==> src/rtl/mem_arbiter.sv <==
// Two-master arbiter onto a simple dual-port RAM (one write port, one read port), ports arbitrated independently.
// Latency: grants and memory strobes are combinational; read data returns one cycle after the read grant.
// Backpressure: a losing master sees gnt=0 and must hold req; contention policy is fixed master-0 priority or, with ARB_ROUND_ROBIN_EN, a per-port round-robin pointer.
module mem_arbiter #(
    parameter int ADDR_W = 9,
    parameter int DATA_W = 32
) (
    input  logic              clk,
    input  logic              rst_n,
    input  logic              m0_req,
    input  logic              m0_we,
    input  logic [ADDR_W-1:0] m0_addr,
    input  logic [DATA_W-1:0] m0_wdata,
    output logic              m0_gnt,
    output logic              m0_rvalid,
    output logic [DATA_W-1:0] m0_rdata,
    input  logic              m1_req,
    input  logic              m1_we,
    input  logic [ADDR_W-1:0] m1_addr,
    input  logic [DATA_W-1:0] m1_wdata,
    output logic              m1_gnt,
    output logic              m1_rvalid,
    output logic [DATA_W-1:0] m1_rdata,
    output logic              mem_ena,
    output logic              mem_wea,
    output logic [ADDR_W-1:0] mem_addra,
    output logic [DATA_W-1:0] mem_dina,
    output logic              mem_enb,
    output logic [ADDR_W-1:0] mem_addrb,
    input  logic [DATA_W-1:0] mem_doutb,
    output logic              mem_rstb
);

    logic wr_req0, wr_req1, rd_req0, rd_req1;
    logic wr_gnt0, wr_gnt1, rd_gnt0, rd_gnt1;
    logic rd_pend_q, rd_pend_d;
    logic rd_owner_q, rd_owner_d;

    // Requests are masked by reset so nothing is granted while rst_n is low.
    assign wr_req0 = rst_n & m0_req & m0_we;
    assign wr_req1 = rst_n & m1_req & m1_we;
    assign rd_req0 = rst_n & m0_req & ~m0_we;
    assign rd_req1 = rst_n & m1_req & ~m1_we;

`ifdef ARB_ROUND_ROBIN_EN
    logic wr_ptr_q, wr_ptr_d;
    logic rd_ptr_q, rd_ptr_d;

    // Pointer names the master that wins the next contention; it flips to the loser.
    assign wr_gnt0  = wr_req0 & (~wr_req1 | ~wr_ptr_q);
    assign wr_gnt1  = wr_req1 & (~wr_req0 |  wr_ptr_q);
    assign rd_gnt0  = rd_req0 & (~rd_req1 | ~rd_ptr_q);
    assign rd_gnt1  = rd_req1 & (~rd_req0 |  rd_ptr_q);
    assign wr_ptr_d = (wr_req0 & wr_req1) ? ~wr_ptr_q : wr_ptr_q;
    assign rd_ptr_d = (rd_req0 & rd_req1) ? ~rd_ptr_q : rd_ptr_q;

    always_ff @(posedge clk or negedge rst_n) begin
        if (!rst_n) begin
            wr_ptr_q <= 1'b0;
            rd_ptr_q <= 1'b0;
        end else begin
            wr_ptr_q <= wr_ptr_d;
            rd_ptr_q <= rd_ptr_d;
        end
    end
`else
    assign wr_gnt0 = wr_req0;
    assign wr_gnt1 = wr_req1 & ~wr_req0;
    assign rd_gnt0 = rd_req0;
    assign rd_gnt1 = rd_req1 & ~rd_req0;
`endif

    assign m0_gnt = wr_gnt0 | rd_gnt0;
    assign m1_gnt = wr_gnt1 | rd_gnt1;

    assign mem_ena   = wr_gnt0 | wr_gnt1;
    assign mem_wea   = wr_gnt0 | wr_gnt1;
    assign mem_addra = wr_gnt0 ? m0_addr  : (wr_gnt1 ? m1_addr  : '0);
    assign mem_dina  = wr_gnt0 ? m0_wdata : (wr_gnt1 ? m1_wdata : '0);

    assign mem_enb   = rd_gnt0 | rd_gnt1;
    assign mem_addrb = rd_gnt0 ? m0_addr : (rd_gnt1 ? m1_addr : '0);
    assign mem_rstb  = ~rst_n;

    // Response tracker tracks the RAM's one-cycle read latency.
    assign rd_pend_d  = rd_gnt0 | rd_gnt1;
    assign rd_owner_d = rd_gnt1;

    always_ff @(posedge clk or negedge rst_n) begin
        if (!rst_n) begin
            rd_pend_q  <= 1'b0;
            rd_owner_q <= 1'b0;
        end else begin
            rd_pend_q  <= rd_pend_d;
            rd_owner_q <= rd_owner_d;
        end
    end

    assign m0_rvalid = rd_pend_q & ~rd_owner_q;
    assign m1_rvalid = rd_pend_q &  rd_owner_q;
    assign m0_rdata  = m0_rvalid ? mem_doutb : '0;
    assign m1_rdata  = m1_rvalid ? mem_doutb : '0;

endmodule

==> config.mk <==
export PLATFORM = ihp-sg13g2
export DESIGN_NAME = mem_arbiter
export DESIGN_NICKNAME = d
export VERILOG_FILES = /design/src/rtl/mem_arbiter.sv
export SDC_FILE = /design/constraint.sdc
export NUM_CORES = 1
export LEC_CHECK = 0
export ABC_AREA = 0
export ABC_CLOCK_PERIOD_IN_PS = 800
export BUFFER_PORTS_ARGS = -buffer_cell sg13g2_buf_2
export CAP_MARGIN = 0
export CORE_ASPECT_RATIO = 0.8
export CORE_UTILIZATION = 28
export DETAILED_ROUTE_END_ITERATION = 10
export PLACE_DENSITY = 0.8
export SLEW_MARGIN = 20
export SYNTH_ARGS = -nofsm -noshare
export SYNTH_HDL_FRONTEND = slang
export SYNTH_SLANG_ARGS = --single-unit
==> constraint.sdc <==
create_clock -name clk -period 0.8 [get_ports clk]
set_input_delay 0.08 -clock clk [delete_from_list [all_inputs] [get_ports clk]]
set_output_delay 0.08 -clock clk [all_outputs]
set_load 0.02 [all_outputs]
==> metrics.cfg, run 1 <==
[clocking]
htreeDepth = 1
ctsHoldBuffers = 0
clkTransAtPathRegs_ns = 0.03
root_buffer = buf_4
clockBufferDepth = 2
cts_tree = built
clkSinkCount = 2
cts_made_buffers = 3

[route]
wl_metal2_mm = 8.34
drtPass1Iterations = 4
wire_per_inst_microns = 35.2
wl_mm = 18.8
wl_metal4_mm = 1.94
drc = 0
ant_nets = 0
drt_iter0_drc = 213
vias_per_cell = 5.57
highest_layer = Metal4
wl_metal3_mm = 8.53
vias = 2977

[worst_setup_path]
crit_fanout = 8
path_depth = 5
slowest_delay_ns = 0.20
crit_type = register to primary output
cp.required_ns = 0.72
crit_slowest_cell = dfrbpq_1
worstPathCellList = nor2b_2 > buf_8 > buf_2 > and2_1 > buf_8
arrival_ns = 1.01
crit_top_cell = buf_8
cp_top_family = buffers and inverters
cp-start-kind = register
crit_buf_inv = 3
end_kind = primary output

[flow_run]
max_cap_viol_count = 0

[power]
power_density_nw_per_um2 = 235
cellLeakagePower_nw = 181
ir_worst_vdd_mv = 6.36
design_power_total_mw = 1.55

[layout]
final_area_sq_um = 6600
n_antenna_cell = 0
fin_nets = 656
num-fill-cells = 193
areaGrowthSynthToFinish_pct = 201
final_layout_size_suffix_gt1_share_pct = 59.4

[worst_hold_path]
holdCritPathClass = input pin to async pin

[logic_synthesis]
synth_nets = 373
yosysTopAreaCell = and2_1
ys_types = 18
synth_area_leaders = and2_1 (27%), o21ai_1 (17%), nand2_1 (14%)
synth_seq_cells = 2
syn_area_sq_um = 2190
syn-instance-count = 253
synth_area_per_cell_sq_um = 8.66
ys.flop_type = dfrbpq_1
synth-seq-area-share_pct = 4.47
synth_top_area_share_pct = 27.3
yosysMostFrequentCell = and2_1
synth_commonest_cells = and2_1 (66), inv_1 (52), nand2_1 (43), o21ai_1 (41), buf_2 (11)
ys_warn_count = 1

[global_route]
grt_overflow_total = 0
antenna_found_initial = 0
grt_usage_pct = 13.2
grt_pass1_vias = 2591
grt_pass1_wl_mm = 21.5
grt_max_degree = 9

[die]
taps = 0
die_area_sq_um = 15300
pin_count = 242
floorplan.initialDensity_pct = 29.4
rows = 20
die_x_microns = 134
core_area_sq_um = 7440
die_y_microns = 114

[sta]
finalSetupViolCount = 118
timing_worst_slew_pin_value_ns = 0.185
drv_fanout = 0
max_slew_margin_pct = 92.6
slew_violations = 0
period_needed_ns = 1.09
fmax_mhz = 921
fin_crit_sh_pct = 136
rsz0062_at_grt = yes
hold_viol = 0
fin_ws_ns = -0.286

[run_status]
status = finished with violations
violations = setup timing

[place]
dp_hpwl_mm = 11.1
dpl_cell_area_sq_um = 4640
place_congestion = 0.600
numPortBuffers = 241

-- per-layer routing --
layer,global-route usage (%),up-vias
Metal5,0,-
Metal1,-,1317
Metal2,33.3,1393
Metal4,0.796,0
Metal3,20.4,267
-- where the power goes --
group	internal (mW)	switching [mW]	total (mW)
clock	0.136	0.0657	0.202
combinational	0.681	0.522	1.20
sequential	0.142	0.00305	0.145
-- registers in the layout (all words and copies together), names as in the netlist --
signal,flops
rd_owner_q,1
rd_pend_q,1
-- layout by cell type, fill, tap and decap left out, drive strengths merged --
cell and instances:
a21o 9, a21oi 1, and2 66, and3 1
buf 302, dfrbpq 2, inv 52, nand2 43
nand2b 2, nand3 1, nand3b 2, nor2 9
nor2b 2, o21ai 41, or2 1
-- tightest hold or removal path, cell delays in order --
cell	delay, ns
buf_16	0.05
buf_1	0.08
buf_1	0.16
-- worst max-delay path by stage --
stage | startpoint | end
5_1_grt | rd_pend_q | m0_rdata[26]
3_3_place_gp | m1_we | mem_addrb[5]
2_1_floorplan | m0_we | mem_wea
3_5_place_dp | rst_n | mem_dina[28]
4_1_cts | rd_pend_q | m0_rdata[29]
6_report | rd_pend_q | m0_rdata[31]
-- logic make-up (layout without fill, tap and decap cells) --
logic type	after synthesis	after routing	synth area share [%]
buffers and inverters	73	354	24.1
AND/OR/NAND/NOR	127	127	48.8
flip-flops	2	2	4.47
AO/OA/AOI/OAI	51	51	22.6
-- per-stage QoR --
step | instances | hold slack, ns | utilization, % | TNS [ns] | setup slack, ns
4_1_cts | 531 | 0.204 | 81.4 | -8.37 | -0.116
5_1_grt | 534 | 0.336 | 88.8 | -23.41 | -0.309
6_report | 534 | 0.345 | 88.8 | -19.21 | -0.286
2_1_floorplan | 253 | 0.177 | - | 0 | 0.0572
3_3_place_gp | 520 | 0.351 | 62.4 | -1.36 | -0.0762
3_5_place_dp | 520 | 0.361 | 62.4 | -2.15 | -0.0761
-- final cells by class --
cell class | instances | area (sq um) | area share (%)
multi-input cells | 178 | 1640 | 24.8
repair buffers | 299 | 4540 | 68.7
inverters | 52 | 283 | 4.29
flip-flops and latches | 2 | 99.8 | 1.51
clock buffers | 3 | 43.5 | 0.660
-- what timing repair did --
| item | CTS | global route |
|---|---|---|
| endpoints found under the hold margin | 0 | 0 |
| pin swaps | 63 | 28 |
| gates resized for setup | 109 | 61 |
| setup endpoints to repair | 114 | 120 |
| setup buffers | 8 | 3 |
Power figures use the tool's default switching activity.
==> run 2: changes to the inputs <==
GPL_TIMING_DRIVEN = 0   (was unset)
==> run 2 against run 1 <==
Die area unchanged. Critical path type is now input pin to primary output. Routed wire length is 2.1% lower. Sequential power hardly changed. Sequential cell count did not move. Combinational power hardly changed. Clock power fell by 2%. Worst setup slack better by 0.029 ns. Maximum frequency grew 2.7%. The run still ends with setup timing unresolved.
==> metrics.cfg, run 2 (synthesis gave the netlist of run 1 again) <==
[run_status]
status = finished with violations
violations = setup timing

[clocking]
ctsHoldBuffers = 0
clkTransAtPathRegs_ns = 0.03
cts_tree = built
htreeDepth = 1
clkSinkCount = 2
clockBufferDepth = 2
root_buffer = buf_4
cts_made_buffers = 3

[place]
numPortBuffers = 241
place_congestion = 0.610
dp_hpwl_mm = 11.1
place_inst = 510

[route]
drt_iter0_drc = 230
wl_mm = 18.4
vias = 2941
ant_nets = 0
drc = 0
vias_per_cell = 5.48
drtPass1Iterations = 4
wire_per_inst_microns = 34.3

[sta]
drv_fanout = 0
hold_viol = 0
timing_worst_slew_pin_value_ns = 0.177
slew_violations = 0
finalSetupTns_ns = -21.94
max_slew_margin_pct = 92.9
fin_crit_sh_pct = 132
hold_slack_ns = 0.291
fmax_mhz = 946
finalSetupViolCount = 120
rsz0062_at_grt = yes
period_needed_ns = 1.06
fin_ws_ns = -0.257

[global_route]
grt_overflow_total = 0
grt_usage_pct = 12.3
grt.busiest_layer = Metal2
grt_pass1_vias = 2533
metal3_usage_pct = 19.4
antenna_found_initial = 0
use_metal4_pct = 1.56
grt_pass1_wl_mm = 20.2
use_metal2_pct = 29.9
grt_max_degree = 9

[die]
floorplan.initialDensity_pct = 29.4
taps = 0
die_x_microns = 134
rows = 20
pin_count = 242
die_area_sq_um = 15300
core_area_sq_um = 7440
die_y_microns = 114

[power]
pwr-share-comb_pct = 77.7
switchingPower_mw = 0.577
cellLeakagePower_nw = 182
power_frac_seq_pct = 9.4
power_density_nw_per_um2 = 229
swShare_pct = 37.6
intPower_mw = 0.960
ir_worst_vdd_mv = 2.40
pwr-share-clk_pct = 12.9

[worst_setup_path]
cp-startpoint = rst_n
slowest_delay_ns = 0.17
crit_slowest_cell = and3_1
cp.required_ns = 0.72
end_kind = primary output
crit_type = input pin to primary output
arrival_ns = 0.98
cp_top_family = buffers and inverters
worstPathCellList = buf_16 > buf_1 > and3_1 > buf_8 > buf_2 > buf_8 > nand2_1 > o21ai_1 > buf_2
crit_fanout = 8
crit_buf_inv = 6
cp-start-kind = input pin

[flow_run]
max_cap_viol_count = 0

[layout]
reg.largest.list = rd_owner_q: 1 flops, rd_pend_q: 1 flops
finalNonFillerCells = 537
n_antenna_cell = 0
fin_nets = 659
layout_common_cells = buf_2 (177), buf_8 (89), inv_1 (52)
final_common_cell = buf_2
areaGrowthSynthToFinish_pct = 207
final_layout_size_suffix_gt1_share_pct = 57.2

[worst_hold_path]
min_from = m0_req
holdCritPathClass = input pin to register

[run 2: routing by layer]
metal | wire (microns) | up-vias | part of all wire [%]
Metal1 | - | 1318 | -
Metal5 | 0 | - | 0
Metal2 | 8230 | 1409 | 45
Metal3 | 8510 | 214 | 46
Metal4 | 1660 | 0 | 9.0
[run 2: final timing paths]
check	endpoint	slack, ns	cells past startpoint
worst max-delay path	mem_dina[8]	-0.26	9
worst min-delay path	rd_owner_q	0.29	4
max in group asynchronous	rd_owner_q	0.45	3
min in group asynchronous	rd_pend_q	0.33	3
[run 2: what timing repair did]
| action | CTS | global route |
|---|---|---|
| pin swaps | 42 | 37 |
| endpoints found under the setup margin | 116 | 118 |
| endpoints found under the hold margin | 0 | 0 |
| resized for setup | 120 | 67 |
| setup buffers | 13 | 14 |
[run 2: power groups by stage]
| stage | clock [mW] | sequential [mW] | combinational (mW) |
|---|---|---|---|
| 2_1_floorplan | 0 | 0.143 | 0.326 |
| 3_3_place_gp | 0 | 0.143 | 0.720 |
| 3_5_place_dp | 0 | 0.143 | 0.747 |
| 4_1_cts | 0.176 | 0.142 | 0.929 |
| 5_1_grt | 0.203 | 0.145 | 1.24 |
| 6_report | 0.198 | 0.145 | 1.19 |
[run 2: layout make-up]
type	instances	area, sq um
repair buffers	283	4180
fillers	166	715
flip-flops and latches	2	99.8
plain buffers	19	519
inverters	52	283
multi-input cells	178	1600
clock buffers	3	43.5
[run 2: worst min-delay path, cell delays in order]
cell     delay (ns)
buf_2          0.09
a21oi_2        0.09
buf_2          0.09
buf_1          0.06
[run 2: per-stage QoR]
stage,power [mW],area [sq um],setup WS [ns],util (%)
after detailed placement,0.891,4490,-0.298,60.4
after global placement,0.863,4380,-0.124,58.8
final,1.54,6720,-0.257,90.4
after floorplan,0.469,2190,0.0572,-
after global routing,1.59,6720,-0.301,90.4
after CTS,1.25,5890,-0.185,79.2
